===== src/rtl/stream_downsize_arbiter_pkg.sv =====
// Shared types and the round-robin pick used by the downsizer arbiter and
// other shared-resource controllers.
package stream_downsize_pkg;

  typedef enum logic {IDLE = 1'b0, BUSY = 1'b1} arb_state_e;

  localparam int unsigned RR_MAX_SRC = 32;

  // First set request after 'last', wrapping modulo n; returns 'last' when none is set.
  function automatic int unsigned rr_pick(input logic [RR_MAX_SRC-1:0] req,
                                          input int unsigned           last,
                                          input int unsigned           n);
    int unsigned idx;
    logic        found;
    rr_pick = last;
    found   = 1'b0;
    for (int unsigned k = 1; k <= RR_MAX_SRC; k++) begin
      idx = last + k;
      if (idx >= n) idx = idx - n;
      if ((k <= n) && !found && req[idx[4:0]]) begin
        rr_pick = idx;
        found   = 1'b1;
      end
    end
  endfunction

endpackage


===== src/rtl/stream_rr_arbiter.sv =====
// Round-robin requester pick with the last-grant pointer; the pointer only
// advances when the owner of the current grant reports completion.
module stream_rr_arbiter
  import stream_downsize_pkg::*;
#(
  parameter int unsigned N_SRC = 4,
  parameter int unsigned SRC_W = (N_SRC > 1) ? $clog2(N_SRC) : 1
) (
  input  logic             clk,
  input  logic             rst_n,
  input  logic [N_SRC-1:0] req_i,
  input  logic             update_i,
  input  logic [SRC_W-1:0] grant_i,
  output logic [SRC_W-1:0] pick_o
);

  logic [SRC_W-1:0]      last_grant_q, last_grant_d;
  logic [RR_MAX_SRC-1:0] req_ext;

  always_comb begin
    req_ext             = '0;
    req_ext[N_SRC-1:0]  = req_i;
    pick_o              = SRC_W'(rr_pick(req_ext, 32'(last_grant_q), N_SRC));
    last_grant_d        = update_i ? grant_i : last_grant_q;
  end

  // Reset to the highest index so the first search starts at source 0.
  always_ff @(posedge clk or negedge rst_n) begin
    if (!rst_n) begin
      last_grant_q <= SRC_W'(N_SRC - 1);
    end else begin
      last_grant_q <= last_grant_d;
    end
  end

endmodule


===== src/rtl/stream_downsize_arbiter.sv =====
// Packet-level round-robin arbiter feeding one downsizer through a single
// registered output stage, tagging every beat with its source index.
module stream_downsize_arbiter
  import stream_downsize_pkg::*;
#(
  parameter int unsigned T_DATA_WIDTH = 8,
  parameter int unsigned T_DATA_RATIO = 2,
  parameter int unsigned N_SRC        = 4,
  localparam int unsigned SRC_W       = (N_SRC > 1) ? $clog2(N_SRC) : 1
) (
  input  logic                    clk,
  input  logic                    rst_n,
  input  logic [T_DATA_WIDTH-1:0] s_data_i [N_SRC-1:0][T_DATA_RATIO-1:0],
  input  logic [N_SRC-1:0]        s_last_i,
  input  logic [N_SRC-1:0]        s_valid_i,
  output logic [N_SRC-1:0]        s_ready_o,
  output logic [T_DATA_WIDTH-1:0] m_data_o [T_DATA_RATIO-1:0],
  output logic                    m_last_o,
  output logic                    m_valid_o,
  input  logic                    m_ready_i,
  output logic [SRC_W-1:0]        m_src_o,
  output logic                    busy_o
);

  arb_state_e              state_q, state_d;
  logic [SRC_W-1:0]        grant_q, grant_d, pick;
  logic                    out_ready, accept, pkt_done;
  logic [T_DATA_WIDTH-1:0] m_data_q [T_DATA_RATIO-1:0];
  logic                    m_valid_q, m_last_q;
  logic [SRC_W-1:0]        m_src_q;

  assign out_ready = !m_valid_q || m_ready_i;

  stream_rr_arbiter #(
    .N_SRC (N_SRC),
    .SRC_W (SRC_W)
  ) u_rr (
    .clk      (clk),
    .rst_n    (rst_n),
    .req_i    (s_valid_i),
    .update_i (pkt_done),
    .grant_i  (grant_q),
    .pick_o   (pick)
  );

  always_ff @(posedge clk or negedge rst_n) begin
    if (!rst_n) begin
      state_q <= IDLE;
      grant_q <= '0;
    end else begin
      state_q <= state_d;
      grant_q <= grant_d;
    end
  end

  // The grant is held until the granted source's last beat is taken, even if it stalls.
  always_comb begin
    state_d   = state_q;
    grant_d   = grant_q;
    s_ready_o = '0;
    accept    = 1'b0;
    pkt_done  = 1'b0;
    case (state_q)
      IDLE: begin
        if (|s_valid_i) begin
          grant_d = pick;
          state_d = BUSY;
        end
      end
      BUSY: begin
        s_ready_o[grant_q] = out_ready;
        accept             = s_valid_i[grant_q] && out_ready;
        if (accept && s_last_i[grant_q]) begin
          pkt_done = 1'b1;
          state_d  = IDLE;
        end
      end
      default: state_d = IDLE;
    endcase
  end

  always_ff @(posedge clk or negedge rst_n) begin
    if (!rst_n) begin
      m_valid_q <= 1'b0;
      m_last_q  <= 1'b0;
      m_src_q   <= '0;
      m_data_q  <= '{default: '0};
    end else if (accept) begin
      m_valid_q <= 1'b1;
      m_last_q  <= s_last_i[grant_q];
      m_src_q   <= grant_q;
      m_data_q  <= s_data_i[grant_q];
    end else if (m_ready_i) begin
      m_valid_q <= 1'b0;
    end
  end

  assign m_data_o  = m_data_q;
  assign m_last_o  = m_last_q;
  assign m_valid_o = m_valid_q;
  assign m_src_o   = m_src_q;
  assign busy_o    = (state_q == BUSY);

endmodule


===== config.mk =====
export PLATFORM = asap7
export DESIGN_NAME = stream_downsize_arbiter
export DESIGN_NICKNAME = d
export VERILOG_FILES = /design/src/rtl/stream_downsize_arbiter_pkg.sv /design/src/rtl/stream_rr_arbiter.sv /design/src/rtl/stream_downsize_arbiter.sv
export SDC_FILE = /design/constraint.sdc
export NUM_CORES = 1
export LEC_CHECK = 0
export BUFFER_PORTS_ARGS = -buffer_cell BUFx2_ASAP7_75t_R
export CAP_MARGIN = 20
export CORE_ASPECT_RATIO = 1.75
export CORE_MARGIN = 1
export CORE_UTILIZATION = 49
export CORNER = TC
export DETAILED_ROUTE_END_ITERATION = 8
export PLACE_DENSITY = 0.82
export SLEW_MARGIN = 5
export SYNTH_ARGS = -nofsm -noshare
export SYNTH_HDL_FRONTEND = slang
export SYNTH_SLANG_ARGS = --single-unit

===== constraint.sdc =====
# times in ps, capacitances in fF
create_clock -name clk -period 300 [get_ports clk]
set_input_delay 30 -clock clk [delete_from_list [all_inputs] [get_ports clk]]
set_output_delay 30 -clock clk [all_outputs]
set_load 2 [all_outputs]

======== Word level (Yosys, flattened, before mapping) ========
Cells that the tools add are included.
W data, S select, Z words.
operators by class
  add/subtract/negate cells ............... 8
  order comparisons ....................... 10
  muxes and demuxes ....................... 36
  bitwise logic cells ..................... 2
  reductions and logical operators ........ 14
operators by type and width
  cell                   number
  $ge A32 B3 Y1 const B  4
  $bmux W16 S2           1
  $lt A5 B6 Y1 const B   4
  $bmux W1 S5            4
  $mux W5                4
  $mux W1                17
  $mux W16               1
  $sub A3 B3 Y4 const B  3
  $mux W2                4
  $add A2 B2 Y3 const B  2
  $logic_and A1 B1 Y1    6
  $sub A4 B3 Y5 const B  1
  $add A2 B3 Y4 const B  1
  $and A4 B4 Y4          1
  $bmux W1 S2            2
  $logic_not A1 Y1       4
  $mux W4                1
  $reduce_or A4 Y1       1
  $add A2 B1 Y3 const B  1
  $lt A2 B3 Y1 const B   1
  $demux W1 S2           1
  $ge A2 B1 Y1 const B   1
  $pmux W1 S2            1
  $reduce_and A2 Y1      1
  3 further kinds        3
word-level totals
  bits in registers ....................... 25
  input port bits ......................... 75
  output and inout bits ................... 25
  word-level logic and storage cells ...... 78

======== Longest topological paths before layout ========
Gate-level depths: netlist of the first run.
  depth after elaboration ................. 15
  gate-level depth with buffers ........... 7
  depth with buffers taken out ............ 5

======== Hierarchy ========
Synthesis of the first run repeated with hierarchy kept, for this count alone.
unflattened totals
  cell total of the unflattened synthesis .. 255
  area, all modules ....................... 32.061 um^2
modules (own cells, without submodules)
  module                   instances  cells an instance  area each (um^2)  seq. area each (um^2)
  stream_downsize_arbiter  1          234                29.554            8.719
  stream_rr_arbiter        1          21                 2.508             0.758

======== Worst setup path before layout of the first run ========
OpenSTA, ideal clock, no wires.
  path kind ............................... register to register
  start point ............................. reg grant_q[1]
  end point ............................... reg u_rr.last_grant_q[1]
  data arrival time ....................... 230.4 ps
  data required time ...................... 273.3 ps
  setup slack ............................. 42.9 ps
  stages on the path, launching flop included .. 7
  buffers on the path ..................... 2
  cells stage by stage .................... DFFASRHQNx1 BUFx2 OA21x2 OA22x2 BUFx6f AO21x2 AOI21x1
between the ends
  word-level cells in the longest chain between the ends .. 6
  elaborated cells between the ends (all ways) .. 8
RTL lines
  what                           RTL line                       text
  start: declaration             stream_downsize_arbiter.sv:26  logic [SRC_W-1:0] grant_q, grant_d, pick;
  start signal: assignment       stream_downsize_arbiter.sv:52  grant_q <= grant_d;
  $bmux W1 S2                    stream_downsize_arbiter.sv:72  accept = s_valid_i[grant_q] && out_ready;
  $mux W1 (implied by the code)  stream_downsize_arbiter.sv:72
  $logic_and A1 B1 Y1            stream_downsize_arbiter.sv:72
  $logic_and A1 B1 Y1            stream_downsize_arbiter.sv:73  if (accept && s_last_i[grant_q]) begin
  $mux W1                        stream_downsize_arbiter.sv:73
  $mux W1                        stream_downsize_arbiter.sv:63  case (state_q)
  end signal: assignment         stream_rr_arbiter.sv:30        last_grant_q <= SRC_W'(N_SRC - 1);
  end signal: assignment         stream_rr_arbiter.sv:32        last_grant_q <= last_grant_d;
  end: declaration               stream_rr_arbiter.sv:17        logic [SRC_W-1:0] last_grant_q, last_grant_d;
Several ways; a longest one is shown, not always the timed one. The select of a mux whose other input is x is not followed.
A chain may end at the register's enable or synchronous reset.

======== Final worst setup path of the first run ========
  start point ............................. reg grant_q[1]
  end point ............................... out s_ready_o[0]
between the ends
  word-level cells in the longest chain between the ends .. 6
  elaborated cells between the ends (all ways) .. 7
RTL lines
  what                                                                       RTL line                       text
  $lt A2 B3 Y1 (implied by the code) / $ge A2 B1 Y1 (equally long branches)  stream_downsize_arbiter.sv:71  s_ready_o[grant_q] = out_ready;
  $logic_and A1 B1 Y1 (implied by the code)                                  stream_downsize_arbiter.sv:71
  $mux W1 (implied by the code)                                              stream_downsize_arbiter.sv:71
  $demux W1 S2 *                                                             stream_downsize_arbiter.sv:71
  $and A4 B4 Y4 (no line) *                                                  -
  $mux W4 *                                                                  stream_downsize_arbiter.sv:63
  end: declaration                                                           stream_downsize_arbiter.sv:16  output logic [N_SRC-1:0] s_ready_o,
Every way passes the cells marked *; elsewhere a longest branch is shown, timed or not.

==> impl_metrics.py, run 1 <==
metrics = {
    "sta": {
        "hold_violations": 0,
        "hold_slack_ps": 4.85,
        "tightest_slew_ps": 115,
        "finalCriticalPeriod_ps": 286,
        "setup_viol": 0,
        "slew_headroom": 0.641,
        "setup_repair_after_global_routing_missed_its_margin": "false",
        "report.final.slew_viol_count": 0,
        "clock.fmax_mhz": 3500,
        "post-route-worst-setup-slack_ps": 14.4,
        "final.period_utilization": 0.952,
        "worst_clock_skew_ps": 4.37,
        "final.setup.tns_ps": 0,
    },
    "die": {
        "die_y_um": 12.1,
        "io_pins": 100,
        "start_util": 0.502,
        "die_area_um2": 94.4,
        "core_um2": 57.2,
        "die_width_um": 7.79,
        "rows": 37,
    },
    "clock_tree": {
        "cts_inserted_buffers": 3,
        "cts_tree": "done",
        "clock_tree.root_cell": "BUFx2",
        "cts.reportedPaths.clkPinSlew_ps": 41,
        "cts.sink_count": 25,
        "htree_num_levels": 1,
        "worstSkewPairLatency_ps": 49,
        "clockBufferDepth": 2,
    },
    "drt": {
        "via_per_inst": 5.83,
        "drtPass1Iterations": 2,
        "detailroute.wirelength.m4_um": 69,
        "m3_wirelength_um": 361,
        "m2_length_um": 181,
        "route.vias.total": 2513,
        "route.antenna.remaining_nets": 0,
        "wirelength_um": 672,
        "initial_drc_count": 28,
        "route.detailed.drc": 0,
        "avgRoutedWirePerCell_um": 1.56,
    },
    "logic_synthesis": {
        "synth_largest_type_area_fraction": 0.330,
        "synth.largest_area_cell": "DFFASRHQNx1",
        "synthesized_area_um2": 28.7,
        "post_synth.cell_area_avg_um2": 0.123,
        "synth.ff_latch_count": 25,
        "synthTopCellsByArea": "DFFASRHQNx1, AOI211x1, NAND2x1, OAI21x1, AO21x1",
        "synthesis.yosys.warnings": 1,
        "synth_flop_cell": "DFFASRHQNx1",
        "yosys.cell_count.top_type": "INVx1",
        "syn_inst_count": 233,
        "synth_common_cells": "INVx1, DFFASRHQNx1, NAND2x1",
        "yosys.cell_types.count": 24,
        "synth-seq-area-share": 0.330,
        "share_of_flip_flops_with_an_asynchronous_set_or_reset_after_synthesis": 1.00,
    },
    "power": {
        "vdd_ir_drop_max_mv": 12.2,
        "p_leak_nw": 25.7,
        "p_per_area_nw_per_um2": 20400,
    },
    "grt": {
        "grt.overflow.total": 0,
        "globalRoutem3Util": 0.207,
        "grt_busiest_layer": "M3",
        "global_route.usage.m4": 0.0251,
        "grt_pass1_vias": 2665,
        "grt.m2_usage": 0.162,
        "global_route_wire_length_before_repair_um": 1110,
        "grt_util_all_layers": 0.0915,
        "grt_start_max_net_pins": 26,
    },
    "setup_path": {
        "largest_stage_delay_worst_path_ps": 71,
        "crit_slowest_cell": "DFFASRHQNx1",
        "cp_cell_sequence": "BUFx3 > INVx1 > BUFx6f > NOR2x1 > BUFx2",
        "crit_buf_inv": 4,
        "path_delay_family": "buffers and inverters",
        "cp_max_fo": 20,
        "critical_path.startpoint_type": "flop",
        "worst-setup-path-type": "flop to primary output",
        "cp.arrival_ps": 256,
        "endpoint_kind": "primary output",
        "worstPathRequired_ps": 270,
    },
    "layout": {
        "finish.net_count": 433,
        "antennaDiodeCount": 0,
        "syn_to_final_growth_pct": 37.1,
        "design_area_um2": 39.4,
        "postLayoutCoreUtil": 0.688,
        "drive_gt1_frac": 0.451,
    },
    "min_path": {
        "hold_class": "primary input to asynchronous set/reset pin",
    },
    "placed_design": {
        "dpl-instance-area_um2": 38.7,
        "dpl.hpwl_um": 563,
        "post_place_worst_slack_ps": 25.8,
        "numPortBuffers": 99,
        "placer_s_final_routability_congestion_estimate": 0.491,
    },
    "flow_run": {
        "cap_violations": 0,
    },
    "status": {
        "run_status": "completed",
    },
}
-- cell usage in the layout, fill, tap and decap left out --
cell	n
AO32x1	1
NAND2x1	25
OR4x1	2
INVx2	1
AND4x1	1
AO22x1	2
NOR2x1	7
DFFASRHQNx1	25
BUFx6f	3
INVx1	43
OAI21x1	18
OR3x1	2
BUFx2	106
OR2x2	16
AOI21x1	4
AOI211x1	18
AND2x2	3
OA21x2	6
AO21x1	23
OA22x2	2
BUFx3	7
AO21x2	1
TIEHIx1	25
OA211x2	16
-- cell families (layout without fill, tap and decap cells) --
logic type | after synthesis | in the layout | synth area share
AO/OA/AOI/OAI | 91 | 91 | 0.382
buffers and inverters | 60 | 160 | 0.114
AND/OR/NAND/NOR | 56 | 56 | 0.172
flip-flops | 25 | 25 | 0.330
other | 1 | 25 | 0.00152
-- final timing paths --
check	from	slack, ps	end	cells after the start
worst max-delay path	grant_q[1]	14	s_ready_o[0]	5
worst min-delay path	rst_n	5	m_data_o[1]	2
worst max register to register	m_valid_o	16	m_data_o[9]	6
worst min register to register	m_valid_o	60	m_valid_o	1
max in group asynchronous	rst_n	234	u_rr.last_grant_q[1]	2
min in group clk	m_ready_i	16	m_valid_o	4
-- per-stage QoR --
step / total power (W) / instances
floorplan: 0.000652 / 257
global placement: 0.000757 / 423
detailed placement: 0.000763 / 423
CTS: 0.000808 / 431
global route: 0.000840 / 431
finish: 0.000805 / 431
-- repair_timing --
action	CTS	global route
setup endpoints to repair	2	2
gates resized for setup	2	2
hold buffers	3	0
setup buffers	1	0
hold endpoints to repair	24	0
-- flip-flops by register name, indices dropped and copies added (netlist names) --
signal             flops
busy_o                 1
grant_q                2
m_data_o              16
m_last_o               1
m_src_o                2
m_valid_o              1
u_rr.last_grant_q      2
-- layer usage --
| metal | vias up | share of wire |
|---|---|---|
| M4 | 68 | 0.10 |
| M2 | 1278 | 0.27 |
| M1 | 999 | - |
| M6 | 0 | 0 |
| M3 | 168 | 0.54 |
| M7 | - | 0 |
| M5 | 0 | 0.089 |
-- area by class of cell --
| type | count | area, um2 |
|---|---|---|
| tie | 25 | 1.09 |
| tap | 74 | 2.16 |
| fill | 353 | 17.8 |
| inverter | 44 | 1.94 |
| clock buffer | 4 | 0.292 |
| multi-input combinational | 147 | 15.9 |
| sequential | 25 | 9.48 |
| timing repair buffer | 112 | 8.49 |
-- report_power, final --
group          total (W)  leakage, nW  internal, W  switching (W)
registers       0.000205         4.47     0.000176      0.0000295
clock network  0.0000424        0.273    0.0000137      0.0000287
logic           0.000557         21.0     0.000256       0.000301
total           0.000805         25.7     0.000445       0.000360
No activity file was read; power rests on OpenSTA's default activity.
==> run 2: changes to the inputs <==
--- a/config.mk
+++ b/config.mk
@@ -13,7 +13,8 @@
 export CORNER = TC
 export DETAILED_ROUTE_END_ITERATION = 8
 export PLACE_DENSITY = 0.82
-export SLEW_MARGIN = 5
+export SETUP_SLACK_MARGIN = 30.0
+export SLEW_MARGIN = 20
 export SYNTH_ARGS = -nofsm -noshare
 export SYNTH_HDL_FRONTEND = slang
 export SYNTH_SLANG_ARGS = --single-unit
==> run 2 against run 1 <==
Against the previous run:
- final cell count grew 1.6%
- total power grew 3.9%
- register-to-register slack gained 25 ps
- cell area grew 1.9%
- sequential power is essentially flat
- clock skew grew 0.26 ps
- die area is the same
- first-iteration DRC count grew 14%
- clock power is essentially flat
- sequential cell count is the same
- clock-buffer cell count is the same
- highest routed layer unchanged
==> impl_metrics.py, run 2 (synthesis gave the netlist of run 1 again) <==
metrics = {
    "power": {
        "power.share.switching": 0.440,
        "power.net_switching_w": 0.000368,
        "power_internal_w": 0.000468,
        "p_leak_nw": 26.8,
        "fin_total_pwr_w": 0.000836,
        "p_per_area_nw_per_um2": 20800,
        "share_seq_of_total_power": 0.244,
        "pwr-share-clk": 0.051,
        "vdd_ir_drop_max_mv": 12.2,
        "p_comb_frac": 0.705,
    },
    "clock_tree": {
        "clockBufferDepth": 2,
        "cts.sink_count": 25,
        "htree_num_levels": 1,
        "worstSkewPairLatency_ps": 50,
        "clock_tree.root_cell": "BUFx2",
        "cts_inserted_buffers": 3,
        "cts_tree": "done",
        "cts.reportedPaths.clkPinSlew_ps": 41,
    },
    "placed_design": {
        "post_place_worst_slack_ps": 25.8,
        "numPortBuffers": 99,
        "dpl.hpwl_um": 563,
        "placed_cells_incl_taps": 423,
        "placer_s_final_routability_congestion_estimate": 0.491,
    },
    "setup_path": {
        "timing.rr.end": "m_data_o[9]",
        "largest_stage_delay_worst_path_ps": 82,
        "worst-setup-path-type": "flop to flop",
        "crit_slowest_cell": "DFFASRHQNx1",
        "cp_cell_sequence": "OR3x1 > OA22x2 > BUFx6f > AOI211x1 > AO21x1",
        "cp.arrival_ps": 294,
        "endpoint_kind": "flop",
        "rr_startpoint": "busy_o",
        "crit_buf_inv": 1,
        "critical_path.startpoint_type": "flop",
        "r2r_slack_ps": 41,
        "worst-r2r-cell-count": 5,
        "path_delay_family": "flip-flops",
        "worstPathRequired_ps": 335,
        "cp_max_fo": 18,
    },
    "layout": {
        "number_of_flip_flops_in_the_largest_register": 16,
        "syn_to_final_growth_pct": 39.8,
        "drive_gt1_frac": 0.464,
        "finish.net_count": 440,
        "mostFrequentLayoutCell": "BUFx2",
        "layout.cells.most_common_list": "BUFx2, INVx1, NAND2x1, DFFASRHQNx1, TIEHIx1",
        "postLayoutCoreUtil": 0.702,
        "final_cells": 438,
        "antennaDiodeCount": 0,
    },
    "sta": {
        "setup_repair_after_global_routing_missed_its_margin": "false",
        "worst_clock_skew_ps": 4.63,
        "slew_headroom": 0.640,
        "finalCriticalPeriod_ps": 259,
        "tightest_slew_ps": 115,
        "hold_violations": 0,
        "post-route-worst-setup-slack_ps": 40.7,
        "final.setup.tns_ps": 0,
        "report.final.slew_viol_count": 0,
        "setup_viol": 0,
        "clock.fmax_mhz": 3860,
        "final.period_utilization": 0.864,
    },
    "grt": {
        "grt_util_all_layers": 0.0942,
        "grt_start_max_net_pins": 26,
        "grt.overflow.total": 0,
        "global_route_wire_length_before_repair_um": 1150,
        "grt_pass1_vias": 2716,
    },
    "drt": {
        "route.vias.total": 2552,
        "route.antenna.remaining_nets": 0,
        "drtPass1Iterations": 2,
        "wirelength_um": 691,
        "route.detailed.drc": 0,
        "via_per_inst": 5.83,
        "initial_drc_count": 32,
        "avgRoutedWirePerCell_um": 1.58,
    },
    "die": {
        "io_pins": 100,
        "die_y_um": 12.1,
        "die_area_um2": 94.4,
        "die_width_um": 7.79,
        "core_um2": 57.2,
        "start_util": 0.502,
        "rows": 37,
    },
    "status": {
        "run_status": "completed",
    },
    "min_path": {
        "hold_class": "primary input to asynchronous set/reset pin",
    },
    "flow_run": {
        "cap_violations": 0,
    },
}
[run 2: changes by cell type in the layout (fill, tap and decap cells not counted)]
cell / before / now
INVx1: 43 / 42
BUFx4: 0 / 1
INVx2: 1 / 2
BUFx10: 0 / 1
BUFx3: 7 / 12
[run 2: worst register-to-register path: cells and delay by family (launching register included)]
kind / cells / stage delay [ps]
flip-flops: 1 / 82
buffers and inverters: 1 / 31
AO/OA/AOI/OAI: 3 / 83
AND/OR/NAND/NOR: 1 / 49
[run 2: how the worst max path moves through the flow]
stage / start / endpoint / slack, ps / cells past startpoint
4_1_cts: grant_q[1] / s_ready_o[0] / 36 / 5
3_5_place_dp: m_valid_o / m_data_o[9] / 26 / 6
3_3_place_gp: grant_q[1] / s_ready_o[0] / 29 / 5
6_report: busy_o / m_data_o[9] / 41 / 5
2_1_floorplan: grant_q[1] / u_rr.last_grant_q[1] / 43 / 6
5_1_grt: m_valid_o / m_data_o[12] / 34 / 6
[run 2: final cells by class]
type	count	area (um2)
Clock buffer	4	0.292
Fill cell	352	17.1
Inverter	44	1.95
Multi-Input combinational cell	147	15.9
Sequential cell	25	9.48
Tap cell	74	2.16
Tie cell	25	1.09
Timing Repair Buffer	119	9.23
[run 2: power by group through the flow]
stage,sequential [W],clock (W),combinational (W)
after global routing,0.000206,0.0000443,0.000621
after detailed placement,0.000213,0,0.000551
after floorplan,0.000204,0,0.000448
after global placement,0.000212,0,0.000545
final,0.000204,0.0000427,0.000590
after CTS,0.000204,0.0000423,0.000586
[run 2: layer usage]
metal  part of all wire  routed length (um)  global-route usage
M4                0.096                  66              0.0251
M2                 0.28                 192               0.169
M5                0.088                  61              0.0493
M7                    0                   0                   0
M6                    0                   0                   0
M3                 0.54                 371               0.213
[run 2: per-stage QoR]
stage	area, um2	hold slack [ps]
global placement	38.7	46.6
global route	40.1	6.24
floorplan	29.8	3.33
finish	40.1	4.39
detailed placement	38.7	46.4
CTS	39.9	6.65
[run 2: repair_timing]
action | in CTS | in global routing
hold endpoints to repair | 24 | 0
setup buffers | 5 | 2
endpoints found under the setup margin | 19 | 4
cloned | 1 | 0
pin swaps | 1 | 0
hold buffers | 3 | 0
gates resized for setup | 7 | 1
==> run 3: changes to the inputs <==
--- a/config.mk
+++ b/config.mk
@@ -12,6 +12,7 @@
 export CORE_UTILIZATION = 49
 export CORNER = TC
 export DETAILED_ROUTE_END_ITERATION = 8
+export GPL_TIMING_DRIVEN = 0
 export PLACE_DENSITY = 0.82
 export SETUP_SLACK_MARGIN = 30.0
 export SLEW_MARGIN = 20
==> run 3 against run 2 <==
Against the previous run:
- global-route usage up 0.41 points
- sequential power about the same
- via count up 2.5%
- worst hold slack worse by 2.2 ps
- register-to-register slack worse by 7 ps
- clock-buffer cell count unchanged
- combinational power up 2%
- fmax down 2.5%
- critical path type unchanged
- highest routed layer unchanged
==> impl_metrics.py, run 3 (synthesis gave the netlist of run 1 again) <==
metrics = {
    "clock_tree": {
        "clock_tree.root_cell": "BUFx2",
        "cts_tree": "done",
        "cts.sink_count": 25,
        "worstSkewPairLatency_ps": 51,
        "cts.reportedPaths.clkPinSlew_ps": 44,
        "cts_inserted_buffers": 3,
        "clockBufferDepth": 2,
        "htree_num_levels": 1,
    },
    "drt": {
        "drtPass1Iterations": 2,
        "avgRoutedWirePerCell_um": 1.65,
        "wirelength_um": 732,
        "initial_drc_count": 24,
        "route.antenna.remaining_nets": 0,
        "via_per_inst": 5.90,
        "route.vias.total": 2615,
        "route.detailed.drc": 0,
    },
    "grt": {
        "global_route_wire_length_before_repair_um": 1190,
        "grt.overflow.total": 0,
        "grt_pass1_vias": 2711,
        "grt_util_all_layers": 0.0983,
        "grt_start_max_net_pins": 26,
    },
    "layout": {
        "syn_to_final_growth_pct": 41.0,
        "finish.net_count": 445,
        "number_of_flip_flops_in_the_largest_register": 16,
        "mostFrequentLayoutCell": "BUFx2",
        "drive_gt1_frac": 0.472,
        "multi_input_area_um2": 15.9,
        "num-fill-cells": 341,
        "regArea_um2": 9.48,
        "antennaDiodeCount": 0,
        "layout.cells.most_common_list": "BUFx2, INVx1, NAND2x1, DFFASRHQNx1, TIEHIx1",
        "postLayoutCoreUtil": 0.708,
    },
    "setup_path": {
        "cp_cell_sequence": "BUFx6f > INVx2 > OR3x1 > OA22x2 > BUFx6f > AO21x2 > NAND2x1",
        "worstPathRequired_ps": 333,
        "largest_stage_delay_worst_path_ps": 68,
        "crit_slowest_cell": "DFFASRHQNx1",
        "worst_path_most_repeated_cell": "BUFx6f",
        "worst-setup-path-type": "flop to flop",
        "cp.arrival_ps": 299,
        "critical_path.startpoint_type": "flop",
        "cp_max_fo": 5,
        "endpoint_kind": "flop",
    },
    "power": {
        "p_leak_nw": 27.0,
        "fin_total_pwr_w": 0.000858,
        "p_per_area_nw_per_um2": 21200,
        "vdd_ir_drop_max_mv": 12.4,
    },
    "die": {
        "die_width_um": 7.79,
        "die_y_um": 12.1,
        "start_util": 0.502,
        "die_area_um2": 94.4,
        "rows": 37,
        "core_um2": 57.2,
        "io_pins": 100,
    },
    "placed_design": {
        "placer_s_final_routability_congestion_estimate": 0.491,
        "dpl.hpwl_um": 603,
        "numPortBuffers": 99,
    },
    "sta": {
        "slew_headroom": 0.647,
        "hold_violations": 0,
        "clock.fmax_mhz": 3760,
        "report.final.slew_viol_count": 0,
        "setup_viol": 0,
        "final.setup.tns_ps": 0,
        "finalCriticalPeriod_ps": 266,
        "tightest_slew_ps": 113,
        "worst_clock_skew_ps": 6.10,
        "final.period_utilization": 0.886,
        "setup_repair_after_global_routing_missed_its_margin": "true",
    },
    "flow_run": {
        "cap_violations": 0,
    },
    "min_path": {
        "hold_class": "primary input to asynchronous set/reset pin",
    },
    "status": {
        "run_status": "completed",
    },
}
## run 3: cell count changes in the layout (fill, tap and decap cells not counted)
cell    previous run  this run
BUFx2            106       116
BUFx3             12         6
BUFx4f             0         1
BUFx4              1         0
BUFx6f             3         4
## run 3: through the flow
stage / cell area [um2] / setup slack, ps / hold slack (ps) / std cells
CTS: 40.3 / 30.7 / 5.43 / 442
detailed placement: 39.1 / 26.7 / 45.6 / 430
floorplan: 29.8 / 42.9 / 3.33 / 257
global route: 40.5 / 28.8 / 4.65 / 443
finish: 40.5 / 34.1 / 2.16 / 443
global placement: 39.1 / 29.8 / 45.1 / 430
## run 3: path summary, 6_finish.rpt
check | start | end | depth (start not counted) | slack [ps]
min in group clk | s_data_i[1] | m_data_o[1] | 4 | 15
max in group asynchronous | rst_n | u_rr.last_grant_q[0] | 2 | 238
min reg2reg | m_data_o[1] | m_data_o[1] | 2 | 67
max | grant_q[0] | m_last_o | 7 | 34
min | rst_n | m_data_o[1] | 2 | 2
max reg2reg | grant_q[0] | m_last_o | 7 | 34
## run 3: layout make-up
cell class,count,area share
tie,25,0.0270
tap,74,0.0533
clock buffer,4,0.0104
inverter,44,0.0483
multi-input combinational,147,0.393
timing repair buffer,108,0.197
buffer,16,0.0371
sequential,25,0.234
## run 3: routing by layer
metal,GRT usage,wire length (um)
M2,0.191,213
M3,0.211,372
M4,0.0220,74
M5,0.0554,72
M6,0,0
M7,0,0
## run 3: timing repair
| item | CTS | global route |
|---|---|---|
| endpoints found under the setup margin | 9 | 21 |
| gates cloned | 1 | 0 |
| hold buffers | 3 | 0 |
| pin swaps | 2 | 4 |
| setup buffers | 4 | 1 |
| hold endpoints to repair | 24 | 0 |
| gates resized for setup | 4 | 4 |
## run 3: report_power, final
| group | internal [W] | switching (W) |
|---|---|---|
| logic | 0.000280 | 0.000321 |
| registers | 0.000176 | 0.0000269 |
| clock network | 0.0000243 | 0.0000295 |
| total | 0.000480 | 0.000378 |
## run 3: worst max-delay path, delay by kind of cell, from the launching register on
family | cells | cell delay (ps)
AO/OA/AOI/OAI | 2 | 72
flip-flops | 1 | 68
buffers and inverters | 3 | 54
AND/OR/NAND/NOR | 2 | 52
